==> src/rtl/demux_dispatch_if.sv <==
// demux_dispatch_if
// Bundles the source handshake, the per-channel consumer handshake, the
// demux drive signals and the drop status of the demux dispatch sequencer.
//   slave  : the dispatch controller (consumes in_*, mode, ch_ready;
//            drives in_ready, ch_valid, dmx_a, dmx_sel, busy, drop_*)
//   master : the surrounding system / testbench (the opposite directions)
// Signals:
//   in_valid, in_ready, in_data[DATA_W], in_dest[2], mode  - source side
//   ch_ready[4], ch_valid[4]                               - consumer side
//   dmx_a[DATA_W], dmx_sel[2]                              - demux inputs
//   busy, drop_pulse, drop_count[DROP_W]                   - status
interface demux_dispatch_if #(
  parameter int DATA_W = 2,
  parameter int DROP_W = 8
);
  logic              in_valid;
  logic              in_ready;
  logic [DATA_W-1:0] in_data;
  logic [1:0]        in_dest;
  logic              mode;
  logic [3:0]        ch_ready;
  logic [3:0]        ch_valid;
  logic [DATA_W-1:0] dmx_a;
  logic [1:0]        dmx_sel;
  logic              busy;
  logic              drop_pulse;
  logic [DROP_W-1:0] drop_count;

  modport slave (
    input  in_valid, in_data, in_dest, mode, ch_ready,
    output in_ready, ch_valid, dmx_a, dmx_sel, busy, drop_pulse, drop_count
  );

  modport master (
    output in_valid, in_data, in_dest, mode, ch_ready,
    input  in_ready, ch_valid, dmx_a, dmx_sel, busy, drop_pulse, drop_count
  );
endinterface

==> src/rtl/demux_dispatch_ctrl.sv <==
// demux_dispatch_ctrl
// Sequencer for a DATA_W-bit 1-to-4 demultiplexer. Accepts one word from a
// valid/ready source, picks a channel (round-robin or directed by in_dest),
// drives the demux A/SEL inputs and raises a one-hot valid towards the
// chosen consumer until it is taken. A consumer that stalls for TIMEOUT
// HOLD cycles loses the word; the drop is pulsed and counted (saturating).
// Ports:
//   clk   - rising-edge clock
//   rst_n - synchronous active-low reset
//   bus   - demux_dispatch_if.slave (source, consumer, demux and status)
module demux_dispatch_ctrl #(
  parameter int DATA_W  = 2,
  parameter int TIMEOUT = 15,
  parameter int DROP_W  = 8
) (
  input  logic             clk,
  input  logic             rst_n,
  demux_dispatch_if.slave  bus
);

  typedef enum logic {
    IDLE = 1'b0,
    HOLD = 1'b1
  } state_t;

  localparam logic [7:0] TIMER_LAST = 8'(TIMEOUT - 1);

  state_t            state;
  state_t            state_next;
  logic [DATA_W-1:0] dmx_a_q;
  logic [1:0]        dmx_sel_q;
  logic [3:0]        ch_valid_q;
  logic [1:0]        rr_ptr;
  logic              rr_word;
  logic [7:0]        timer;
  logic              drop_pulse_q;
  logic [DROP_W-1:0] drop_count_q;

  logic       accept;
  logic [1:0] dest;
  logic       sel_ready;
  logic       expire;
  logic       done;
  logic       drop;
  logic       leave;

  assign accept    = (state == IDLE) && bus.in_valid;
  assign dest      = bus.mode ? bus.in_dest : rr_ptr;
  assign sel_ready = bus.ch_ready[dmx_sel_q];
  assign expire    = (timer == TIMER_LAST);
  // A ready on the expiry edge still counts as a transfer, so drop is
  // qualified by !sel_ready.
  assign done      = (state == HOLD) && sel_ready;
  assign drop      = (state == HOLD) && !sel_ready && expire;
  assign leave     = done || drop;

  always_ff @(posedge clk) begin
    if (!rst_n) begin
      state <= IDLE;
    end else begin
      state <= state_next;
    end
  end

  always_comb begin
    state_next = state;
    case (state)
      IDLE: if (accept) state_next = HOLD;
      HOLD: if (leave)  state_next = IDLE;
      default: state_next = IDLE;
    endcase
  end

  // Datapath: the demux inputs are captured at accept and held until the
  // next accept; ch_valid is registered so it is clean for the whole HOLD.
  always_ff @(posedge clk) begin
    if (!rst_n) begin
      dmx_a_q      <= '0;
      dmx_sel_q    <= '0;
      ch_valid_q   <= '0;
      rr_ptr       <= '0;
      rr_word      <= 1'b0;
      timer        <= '0;
      drop_pulse_q <= 1'b0;
      drop_count_q <= '0;
    end else begin
      drop_pulse_q <= drop;
      if (accept) begin
        dmx_a_q    <= bus.in_data;
        dmx_sel_q  <= dest;
        ch_valid_q <= 4'b0001 << dest;
        rr_word    <= !bus.mode;
        timer      <= '0;
      end else if (leave) begin
        ch_valid_q <= '0;
        // Only round-robin words advance the pointer, completed or dropped.
        if (rr_word) begin
          rr_ptr <= dmx_sel_q + 2'd1;
        end
      end else if (state == HOLD) begin
        timer <= timer + 8'd1;
      end
      if (drop && (drop_count_q != {DROP_W{1'b1}})) begin
        drop_count_q <= drop_count_q + 1'b1;
      end
    end
  end

  assign bus.in_ready   = (state == IDLE);
  assign bus.busy       = (state == HOLD);
  assign bus.ch_valid   = ch_valid_q;
  assign bus.dmx_a      = dmx_a_q;
  assign bus.dmx_sel    = dmx_sel_q;
  assign bus.drop_pulse = drop_pulse_q;
  assign bus.drop_count = drop_count_q;

endmodule

==> src/flat_wrapper.sv <==
// flat-port wrapper written by rule: the top's interface ports become plain ports
module demux_dispatch_ctrl_flat 
#(
  parameter int DATA_W  = 2,
  parameter int TIMEOUT = 15,
  parameter int DROP_W  = 8
)
  (clk, rst_n, bus_in_valid, bus_in_data, bus_in_dest, bus_mode, bus_ch_ready, bus_in_ready, bus_ch_valid, bus_dmx_a, bus_dmx_sel, bus_busy, bus_drop_pulse, bus_drop_count);
  demux_dispatch_if #(.DATA_W(DATA_W), .DROP_W(DROP_W)) bus_i ();
  input  logic clk;
  input  logic rst_n;
  input wire logic [$bits(bus_i.in_valid)-1:0] bus_in_valid;
  input wire logic [$bits(bus_i.in_data)-1:0] bus_in_data;
  input wire logic [$bits(bus_i.in_dest)-1:0] bus_in_dest;
  input wire logic [$bits(bus_i.mode)-1:0] bus_mode;
  input wire logic [$bits(bus_i.ch_ready)-1:0] bus_ch_ready;
  output wire logic [$bits(bus_i.in_ready)-1:0] bus_in_ready;
  output wire logic [$bits(bus_i.ch_valid)-1:0] bus_ch_valid;
  output wire logic [$bits(bus_i.dmx_a)-1:0] bus_dmx_a;
  output wire logic [$bits(bus_i.dmx_sel)-1:0] bus_dmx_sel;
  output wire logic [$bits(bus_i.busy)-1:0] bus_busy;
  output wire logic [$bits(bus_i.drop_pulse)-1:0] bus_drop_pulse;
  output wire logic [$bits(bus_i.drop_count)-1:0] bus_drop_count;
  assign bus_i.in_valid = bus_in_valid;
  assign bus_i.in_data = bus_in_data;
  assign bus_i.in_dest = bus_in_dest;
  assign bus_i.mode = bus_mode;
  assign bus_i.ch_ready = bus_ch_ready;
  assign bus_in_ready = bus_i.in_ready;
  assign bus_ch_valid = bus_i.ch_valid;
  assign bus_dmx_a = bus_i.dmx_a;
  assign bus_dmx_sel = bus_i.dmx_sel;
  assign bus_busy = bus_i.busy;
  assign bus_drop_pulse = bus_i.drop_pulse;
  assign bus_drop_count = bus_i.drop_count;
  demux_dispatch_ctrl #(.DATA_W(DATA_W), .TIMEOUT(TIMEOUT), .DROP_W(DROP_W)) u_core (.clk(clk), .rst_n(rst_n), .bus(bus_i));
endmodule
==> config.mk <==
export PLATFORM = asap7
export DESIGN_NAME = demux_dispatch_ctrl_flat
export DESIGN_NICKNAME = d
export VERILOG_FILES = /design/src/rtl/demux_dispatch_if.sv /design/src/rtl/demux_dispatch_ctrl.sv /design/src/flat_wrapper.sv
export SDC_FILE = /design/constraint.sdc
export NUM_CORES = 1
export LEC_CHECK = 0
export BUFFER_PORTS_ARGS = -buffer_cell BUFx4_ASAP7_75t_R
export CAP_MARGIN = 30
export CORE_MARGIN = 2
export CORE_UTILIZATION = 50
export CORNER = TC
export DETAILED_ROUTE_END_ITERATION = 8
export PLACE_DENSITY = 0.84
export SYNTH_ARGS = -nofsm -noshare
export SYNTH_HDL_FRONTEND = slang
export SYNTH_SLANG_ARGS = --single-unit
==> constraint.sdc <==
# times in ps, capacitances in fF
create_clock -name clk -period 250 [get_ports clk]
set_input_delay 50 -clock clk [delete_from_list [all_inputs] [get_ports clk]]
set_output_delay 50 -clock clk [all_outputs]
set_load 10 [all_outputs]
==> results.md, run 1 <==
* Outcome: finished, violations left
* Post-synth top area share at 39.8%
* Synthesis-to-finish area growth at 30.8%
* Internal Power at 0.000192 W
* Vias per cell at 6.34
* Logic pwr share at 17.3%
* Nature of the critical path startpoint: register
* Arrival time of the worst setup path at 300 ps
* Power Density at 9590 nW/um^2
* Worst Path Class, Setup: register to register
* First-pass GRT wire length at 727 um
* Die height at 10.5 um
* Worst ir drop on vdd at 3.84 mV
* Syn Std Cell Area at 21.3 um^2
* Final setup margin at -9.82 ps
* Leak Pwr at 28.2 nW
* Critical Path RT at 290 ps
* Number of global-route vias before repair at 1621
* Routed wire length at 447 um
* Total grt overflow at 0
* Sw frac at 28.2%
* M2 WL at 170 um
* CTS tree: done
* CP max stage delay at 57 ps
* PortBufs at 30
* Tmin final at 260 ps
* GRT Total Usage at 5.02%
* Slew @ Worst Pin at 65.1 ps
* Setup repair after global routing missed its margin: yes
* YS warnings at 1
* CTS Buf Count at 5
* Slew headroom at 79.7%
* Fin nets at 228
* Critical path endpoint category: register
* HPWL Detailed at 360 um
* Die span in x at 10.5 um
* Die area at 111 um^2
* Hold Crit Class: primary input to register
* Mean post-synth cell area at 0.129 um^2
* Quantity of hold-fixing buffers added after cts at 0
* Layout cell share with drive strength beyond 1 at 45.4%
* Worst-path clk slew at 27 ps
* Area leader, netlist: DFFHQNx1
* Final setup TNS at -17.4 ps
* Worst path cell trace: OR4x1 -> OR5x1 -> OA211x2 -> NAND2x1 -> AND3x2
* Maxcap violations at 0
* Clock root buffer: BUFx2
* Sw Pwr at 0.0000753 W
* Final hold vios at 0
* Portion of total power attributed to the clock network at 29.0%
* Slowest cell on the critical path: DFFHQNx1
* Mapped Nets at 177
* M4 wire len at 48 um
* DR pass1 iterations at 4
* Post-DR wirelength/cell at 1.71 um
* Async S/R FF share, synth at 0%
* H-tree depth at 2
* Synth Instances at 165
* Period utilisation layout at 104%
* Core Util, Final at 69.7%
* Synth area leaders: DFFHQNx1, INVx1, OA211x2
* GP Congestion at 0.519
* Clk sinks at 29
* Cell variety after synth at 31
* Fin. max-slew vios at 0
* Worst Clk Skew at 3.76 ps
* Failing checks: setup timing
* Largest net degree at the start of global routing at 14
* Final setup viols at 4
* Synth Flop Type: DFFHQNx1
* #FFs+latches synth at 29
* Worst-path fanout max at 7
* Hold Slack at 27.8 ps
* Row count at 23
* Vias at 1660
* Clock Path Buffers at 2
* Worst-Skew Late Latency at 49 ps
* Core Region at 39.9 um^2
* M3 wire len at 217 um
* DR iter-0 viols at 28
* Peak Freq at 3850 MHz
* # diodes at 0
* Flop pwr share at 53.8%
* Starting density of the core at 53.3%
* Antenna viol nets, final at 0
* Post-place setup slack at -13.1 ps
* Sequential element share of the synthesized area at 39.8%
* DRC at 0
* # IOs at 31
synthesized netlist by cell type (all sizes together), types with 3 or more instances:
master,count
OAI21,7
AO32,4
AOI21,3
NAND2,9
OR4,3
OR3,5
AND4,3
BUF,5
AND3,10
INV,29
AOI211,3
NOR2,5
AO21,8
AND2,10
OA21,7
OA211,9
DFFHQN,29
AO22,6
per-stage QoR:
stage	instances	cell area, um^2	total power [W]
after floorplan	165	21.7	0.000181
after global placement	252	27.0	0.000194
after detailed placement	252	27.0	0.000195
after CTS	260	27.6	0.000266
after global routing	262	27.8	0.000273
final	262	27.8	0.000267
layout by cell type, fill, tap and decap left out, types with 4 or more instances in the layout:
master | Yosys | routed
BUFx4 | 0 | 28
DFFHQNx1 | 29 | 28
INVx1 | 26 | 26
BUFx3 | 0 | 19
NAND2x1 | 9 | 9
AND2x2 | 10 | 9
OA211x2 | 9 | 9
AND3x1 | 8 | 8
OAI21x1 | 7 | 7
AO21x1 | 7 | 7
OA21x2 | 7 | 7
BUFx2 | 4 | 6
NOR2x1 | 5 | 5
AO22x1 | 6 | 5
OR3x1 | 5 | 5
AO32x1 | 4 | 4
final timing paths:
path / slack [ps] / end / cells past startpoint / startpoint
max: -10 / u_core.bus.drop_count[2] / 5 / u_core.bus.drop_count[3]
min: 28 / u_core.bus.dmx_a[1] / 2 / bus_in_data[1]
max reg2reg: -10 / u_core.bus.drop_count[2] / 5 / u_core.bus.drop_count[3]
min reg2reg: 63 / u_core.bus.ch_valid[3] / 2 / u_core.bus.ch_valid[3]
cells by family after synthesis:
kind of cell	count (synthesis)	share of synthesized area, %
buffers and inverters	34	8.29
DFF	29	39.8
AOI/OAI and AO/OA	50	28.7
and+or+nand+nor	50	21.7
xor gates and xnor gates	2	1.51
state kept, by name, indices dropped and copies added, names as in the netlist:
signal / flops
u_core.bus.busy: 1
u_core.bus.drop_pulse: 1
u_core.rr_word: 1
u_core.bus.dmx_a: 2
u_core.bus.drop_count: 8
u_core.timer: 8
u_core.bus.dmx_sel: 2
u_core.rr_ptr: 2
u_core.bus.ch_valid: 4
critical path: cells and delay by family (launching register included):
family / cells / cell delay, ps
AO/OA/AOI/OAI: 1 / 50
flip-flops: 1 / 57
AND/OR/NAND/NOR: 4 / 143
layout make-up:
type / count / area (um^2)
clock buffer: 7 / 0.554
fill: 209 / 12.1
tap: 46 / 1.34
timing repair buffer: 49 / 4.75
multi-input combinational: 102 / 11.3
sequential: 29 / 8.47
inverter: 29 / 1.40
per-layer routing:
layer / GRT usage [%] / vias up / share of wire, %
M1: - / 679 / -
M2: 10.0 / 873 / 38
M3: 9.94 / 93 / 49
M4: 3.28 / 15 / 11
M5: 1.20 / 0 / 2.0
M6: 0 / 0 / 0
M7: 0 / - / 0
power groups by stage:
stage,Sequential [W],Combinational [W],Clock [W]
after CTS,0.000144,0.0000455,0.0000770
after floorplan,0.000150,0.0000308,0
after global routing,0.000144,0.0000479,0.0000812
final,0.000143,0.0000461,0.0000773
after global placement,0.000149,0.0000447,0
after detailed placement,0.000149,0.0000453,0
timing repair:
item                                    in CTS  in global routing
resized for setup                            0                  2
setup buffers                                1                  2
pin swaps                                    1                  2
endpoints found under the setup margin       4                  8
(Power assumes the default switching activity.)
==> inputs of run 2 (changes only) <==
--- a/config.mk
+++ b/config.mk
@@ -12,6 +12,7 @@
 export CORNER = TC
 export DETAILED_ROUTE_END_ITERATION = 8
 export PLACE_DENSITY = 0.84
+export REMOVE_ABC_BUFFERS = 1
 export SYNTH_ARGS = -nofsm -noshare
 export SYNTH_HDL_FRONTEND = slang
 export SYNTH_SLANG_ARGS = --single-unit
==> constraint.sdc (replaced) <==
# times in ps, capacitances in fF
create_clock -name clk -period 250 [get_ports clk]
set_input_delay 50 -clock clk [delete_from_list [all_inputs] [get_ports clk]]
set_output_delay 50 -clock clk [all_outputs]
set_load 0.5 [all_outputs]
==> run 2 against run 1 <==
Compared with the run above:
- the run still ends with setup timing unresolved
- final area fell by 1.3%
- clock skew up 0.13 ps
- hold slack better by 0.85 ps
- via count fell by 0.30%
- routed wire length decreased by 3.6%
- critical path depth stayed put
- global-route usage shrank 0.12 points
- die area is the same
- combinational power is 25% lower
- maximum frequency grew 1.3%
- critical path type unchanged
- largest cell class unchanged
- largest power group unchanged
==> results.md, run 2 (same netlist as run 1, synthesis figures left out) <==
* Outcome: finished, violations left (unchanged)
* Failing checks: setup timing (unchanged)
* Die span in x at 10.5 um (unchanged)
* Placed insts at 248 (was 252)
* Power Density at 9180 nW/um^2 (was 9590 nW/um^2)
* Period utilisation layout at 103% (was 104%)
* Hold Crit Class: primary input to register (unchanged)
* Maxcap violations at 0 (unchanged)
* Worst ir drop on vdd at 3.09 mV (was 3.84 mV)
* Antenna viol nets, final at 0 (unchanged)
* Worst path cell trace: OR4x1 -> OR5x1 -> OA211x2 -> NAND2x1 -> AND3x2 (unchanged)
* CP max stage delay at 57 ps (about the same)
* Clk sinks at 29 (unchanged)
* Clock root buffer: BUFx2 (unchanged)
* Row count at 23 (unchanged)
* GP Congestion at 0.532 (was 0.519)
* Die height at 10.5 um (unchanged)
* Worst-path clk slew at 26 ps (was 27 ps)
* Layout cell share with drive strength beyond 1 at 44.4% (was 45.4%)
* Nature of the critical path startpoint: register (unchanged)
* Post-route insts no fill at 262 (unchanged)
* Post-place setup slack at -15.1 ps (was -13.1 ps)
* Cell family with most CP delay: simple AND/OR/NAND/NOR gates (unchanged)
* H-tree depth at 2 (unchanged)
* Final setup viols at 2 (was 4)
* Leak Pwr at 28.0 nW (was 28.2 nW)
* DR iter-0 viols at 23 (was 28)
* Starting density of the core at 53.3% (unchanged)
* Peak Freq at 3900 MHz (was 3850 MHz)
* Synthesis-to-finish area growth at 29.1% (was 30.8%)
* Worst Hold End: u_core.bus.dmx_a[1] (unchanged)
* Fin nets at 228 (unchanged)
* CTS tree: done (unchanged)
* Worst Clk Skew at 3.90 ps (was 3.76 ps)
* Slew @ Worst Pin at 63.8 ps (was 65.1 ps)
* PortBufs at 30 (unchanged)
* Worst-Skew Late Latency at 49 ps (about the same)
* Reg-to-reg startpoint: u_core.bus.drop_count[0] (was u_core.bus.drop_count[3])
* Slew headroom at 80.1% (was 79.7%)
* Clock Path Buffers at 2 (unchanged)
* Setup repair after global routing missed its margin: yes (unchanged)
* Slowest cell on the critical path: DFFHQNx1 (unchanged)
* Quantity of hold-fixing buffers added after cts at 0 (unchanged)
* DRC at 0 (unchanged)
* Critical path endpoint category: register (unchanged)
* CP bufs+invs at 0 (unchanged)
* Vias at 1655 (was 1660)
* Final setup margin at -6.41 ps (was -9.82 ps)
* Tmin final at 256 ps (was 260 ps)
* Routed wire length at 431 um (was 447 um)
* Setup slack, reg-to-reg at -6 ps (was -10 ps)
* # diodes at 0 (unchanged)
* Arrival time of the worst setup path at 296 ps (was 300 ps)
* Worst Path Class, Setup: register to register (unchanged)
* Final hold vios at 0 (unchanged)
* Worst-path fanout max at 7 (unchanged)
* Worst r2r dst: u_core.bus.drop_count[2] (unchanged)
* Hold path cells at 2 (unchanged)
* DR pass1 iterations at 2 (was 4)
* HP Start: bus_in_data[1] (unchanged)
* Number of global-route vias before repair at 1609 (was 1621)
* Commonest non-fill, non-tap cell in the layout: BUFx4
* Post-DR wirelength/cell at 1.65 um (was 1.71 um)
* Fin. max-slew vios at 0 (unchanged)
* Critical Path RT at 289 ps (was 290 ps)
* # IOs at 31 (unchanged)
* Core Region at 39.9 um^2 (unchanged)
* Commonest cells after routing, fill and taps aside: BUFx4, DFFHQNx1, INVx1, BUFx3, AND2x2 (was BUFx4, DFFHQNx1, INVx1, BUFx3)
* Core Util, Final at 68.8% (was 69.7%)
* First-pass GRT wire length at 713 um (was 727 um)
* Largest net degree at the start of global routing at 14 (unchanged)
* Vias per cell at 6.32 (was 6.34)
* CTS Buf Count at 5 (unchanged)
* HPWL Detailed at 348 um (was 360 um)
* Total grt overflow at 0 (unchanged)
* GRT Total Usage at 4.90% (was 5.02%)
* Die area at 111 um^2 (unchanged)
* Reg2reg path depth at 5 (unchanged)
run 2: report_power, final:
part	total (W)	leakage (nW)	switching (W)	internal, W
logic	0.0000344	21.1	0.0000167	0.0000177
registers	0.000143	6.39	0.00000221	0.000140
clock network	0.0000754	0.546	0.0000439	0.0000315
run 2: worst max path at each step:
stage	from	to	slack (ps)	depth (start not counted)
4_1_cts	u_core.bus.drop_count[0]	u_core.bus.drop_count[2]	-6	5
3_5_place_dp	u_core.bus.drop_count[3]	u_core.bus.drop_count[2]	-15	5
3_3_place_gp	u_core.bus.drop_count[3]	u_core.bus.drop_count[2]	-10	5
5_1_grt	u_core.bus.drop_count[0]	u_core.bus.drop_count[2]	-16	5
6_report	u_core.bus.drop_count[0]	u_core.bus.drop_count[2]	-6	5
2_1_floorplan	u_core.bus.drop_count[1]	u_core.bus.drop_count[2]	-11	5
run 2: worst register-to-register path: stages (launching register included):
cell and delay, ps:
DFFHQNx1 57, OR4x1 43, OR5x1 46, OA211x2 52, NAND2x1 20, AND3x2 29
run 2: stage by stage:
stage	area [um^2]	hold WS [ps]	TNS, ps	power [W]
after floorplan	20.8	51.9	-25.7	0.000167
after global placement	26.3	62.9	-15.5	0.000182
after detailed placement	26.3	63.3	-33.5	0.000182
after CTS	27.3	27.7	-6.22	0.000253
after global routing	27.5	25.7	-37.4	0.000258
final	27.5	28.6	-7.09	0.000252
run 2: area by class of cell:
cell class,count,area (um^2)
inverter,29,1.34
fill,214,12.4
timing repair buffer,49,4.72
multi-input combinational,102,11.1
sequential,29,8.46
clock buffer,7,0.554
tap,46,1.34
run 2: what timing repair did:
action,4_1_cts,5_1_grt
gates resized for setup,0,1
endpoints found under the setup margin,10,11
pin swaps,6,2
setup buffers,5,2
run 2: metal layers:
layer  wire length (um)  up-vias  GRT usage (%)
M5                   10        0           1.61
M3                  201      101           9.36
M2                  162      855           9.95
M6                    0        0              0
M1                    -      679              -
M4                   56       20           3.06
M7                    0        -              0
==> inputs of run 3 (changes only) <==
--- a/config.mk
+++ b/config.mk
@@ -11,7 +11,7 @@
 export CORE_UTILIZATION = 50
 export CORNER = TC
 export DETAILED_ROUTE_END_ITERATION = 8
-export PLACE_DENSITY = 0.84
+export PLACE_DENSITY = 0.76
 export REMOVE_ABC_BUFFERS = 1
 export SYNTH_ARGS = -nofsm -noshare
 export SYNTH_HDL_FRONTEND = slang
==> constraint.sdc (replaced) <==
# times in ps, capacitances in fF
create_clock -name clk -period 227 [get_ports clk]
set_input_delay 45.4 -clock clk [delete_from_list [all_inputs] [get_ports clk]]
set_output_delay 45.4 -clock clk [all_outputs]
set_load 0.5 [all_outputs]
==> run 3 against run 2 <==
Compared with the run above:
- the run still ends with setup timing unresolved
- clock power grew 55%
- routed wire length increased by 13%
- final cell count up 5.7%
- clock skew rose by 0.89 ps
- first-iteration DRC count decreased by 26%
- count of clock-buffer cells in the layout increased by 1
- register-to-register slack worse by 27 ps
- maximum frequency fell by 1.7%
- global-route usage grew 0.54 points
- via count increased by 5.4%
- power increased by 27%
- largest power group unchanged
==> results.md, run 3 (same netlist as run 1, synthesis figures left out) <==
* Starting density of the core at 53.3% (unchanged)
* Vias at 1745 (was 1655)
* Critical Path Sink: u_core.bus.drop_count[2] (unchanged)
* Outcome: finished, violations left (unchanged)
* DR pass1 iterations at 3 (was 2)
* Footprint of the multi-input gates at 11.2 um^2 (was 11.1 um^2)
* # fillers at 213 (was 214)
* Worst Clk Skew at 4.79 ps (was 3.90 ps)
* Design area at 29.5 um^2 (was 27.5 um^2)
* First-pass GRT wire length at 790 um (was 713 um)
* CTS tree: done (unchanged)
* FF/Latch Area at 8.46 um^2 (unchanged)
* Setup slack, reg-to-reg at -34 ps (was -6 ps)
* Post-place setup slack at -36.8 ps (was -15.1 ps)
* Synthesis-to-finish area growth at 38.7% (was 29.1%)
* Worst r2r dst: u_core.bus.drop_count[2] (unchanged)
* Worst-path fanout max at 7 (unchanged)
* Slew @ Worst Pin at 62.8 ps (was 63.8 ps)
* Critical Path RT at 268 ps (was 289 ps)
* Fin. max-slew vios at 0 (unchanged)
* Core Region at 39.9 um^2 (unchanged)
* Peak Freq at 3830 MHz (was 3900 MHz)
* Antenna viol nets, final at 0 (unchanged)
* Clock root buffer: BUFx2 (unchanged)
* Tmin final at 261 ps (was 256 ps)
* Clk sinks at 29 (unchanged)
* PortBufs at 30 (unchanged)
* Worst-path clk slew at 29 ps (was 26 ps)
* Period utilisation layout at 115% (was 103%)
* # diodes at 0 (unchanged)
* Nature of the critical path startpoint: register (unchanged)
* Leak Pwr at 32.1 nW (was 28.0 nW)
* Setup repair after global routing missed its margin: yes (unchanged)
* Total grt overflow at 0 (unchanged)
* Failing checks: setup timing (unchanged)
* CTS Buf Count at 5 (unchanged)
* Largest net degree at the start of global routing at 15 (was 14)
* Final setup margin at -33.9 ps (was -6.41 ps)
* H-tree depth at 2 (unchanged)
* Reg2reg path depth at 5 (unchanged)
* Die area at 111 um^2 (unchanged)
* Slew headroom at 80.4% (was 80.1%)
* Worst-Skew Late Latency at 51 ps (was 49 ps)
* Post-route insts no fill at 277 (was 262)
* Hold Slack at 21.0 ps (was 28.6 ps)
* Routed wire length at 485 um (was 431 um)
* Final setup viols at 23 (was 2)
* Quantity of hold-fixing buffers added after cts at 0 (unchanged)
* Maxcap violations at 0 (unchanged)
* Hold Crit Class: primary input to register (unchanged)
* Power Density at 10900 nW/um^2 (was 9180 nW/um^2)
* Layout cell share with drive strength beyond 1 at 48.9% (was 44.4%)
* Worst setup path start: u_core.bus.drop_count[2] (was u_core.bus.drop_count[0])
* DR iter-0 viols at 17 (was 23)
* # IOs at 31 (unchanged)
* Die height at 10.5 um (unchanged)
* Row count at 23 (unchanged)
* Clock Path Buffers at 2 (unchanged)
* Final hold vios at 0 (unchanged)
* GP Congestion at 0.561 (was 0.532)
* Vias per cell at 6.30 (was 6.32)
* Number of global-route vias before repair at 1706 (was 1609)
* Worst Path Class, Setup: register to register (unchanged)
* Post-DR wirelength/cell at 1.75 um (was 1.65 um)
* Placed Area at 27.2 um^2 (was 26.3 um^2)
* Commonest cells after routing, fill and taps aside: BUFx3, DFFHQNx1, BUFx4, INVx1 (was BUFx4, DFFHQNx1, INVx1, BUFx3, AND2x2)
* Fin nets at 242 (was 228)
* Worst ir drop on vdd at 3.76 mV (was 3.09 mV)
* Reg-to-reg startpoint: u_core.bus.drop_count[2] (was u_core.bus.drop_count[0])
* HPWL Detailed at 371 um (was 348 um)
* GRT Total Usage at 5.45% (was 4.90%)
* Arrival time of the worst setup path at 302 ps (was 296 ps)
* Die span in x at 10.5 um (unchanged)
* Core Util, Final at 73.9% (was 68.8%)
* Placed insts at 258 (was 248)
* Critical path endpoint category: register (unchanged)
* DRC at 0 (unchanged)
## run 3: what timing repair did
item | 4_1_cts | 5_1_grt
resized for setup | 6 | 10
pin swaps | 28 | 15
endpoints found under the hold margin | 0 | 0
setup buffers | 9 | 3
endpoints found under the setup margin | 25 | 27
## run 3: metal layers
layer / vias up / share of wire [%] / global-route usage (%) / routed length [um]
M1: 708 / - / - / -
M2: 925 / 35 / 10.9 / 172
M3: 97 / 49 / 10.6 / 240
M4: 15 / 12 / 3.24 / 56
M5: 0 / 3.1 / 1.80 / 15
M6: 0 / 0 / 0 / 0
M7: - / 0 / 0 / 0
## run 3: layout make-up
cell class | count | share of cell area [%]
inverter | 29 | 4.64
sequential | 29 | 28.7
multi-input combinational | 102 | 37.9
clock buffer | 8 | 2.87
timing repair buffer | 63 | 21.4
tap | 46 | 4.55
## run 3: worst min path at each step
stage / startpoint / endpoint / slack, ps / depth (start not counted)
2_1_floorplan: rst_n / u_core.bus.drop_count[4] / 47 / 1
3_3_place_gp: u_core.bus.ch_valid[2] / u_core.bus.ch_valid[2] / 63 / 2
3_5_place_dp: u_core.bus.ch_valid[3] / u_core.bus.ch_valid[3] / 64 / 2
4_1_cts: bus_in_data[1] / u_core.bus.dmx_a[1] / 20 / 2
5_1_grt: bus_in_data[1] / u_core.bus.dmx_a[1] / 18 / 2
6_report: bus_in_data[0] / u_core.bus.dmx_a[0] / 21 / 2
## run 3: stage by stage
stage	setup TNS [ps]	power [W]
final	-343	0.000320
after CTS	-258	0.000319
after detailed placement	-320	0.000204
after global placement	-279	0.000204
after floorplan	-268	0.000184
after global routing	-519	0.000328
## run 3: critical path, cell delays in order (launching register included)
cell      delay [ps]
DFFHQNx1          58
OR4x1             43
OR5x1             52
OA211x2           51
NAND2x1           19
AND3x2            29
## run 3: report_power, final
group	total, W	internal (W)	switching (W)	leakage [nW]
clock	0.000117	0.0000633	0.0000538	1.02
sequential	0.000157	0.000154	0.00000216	6.39
combinational	0.0000468	0.0000261	0.0000207	24.7
total	0.000320	0.000244	0.0000767	32.1
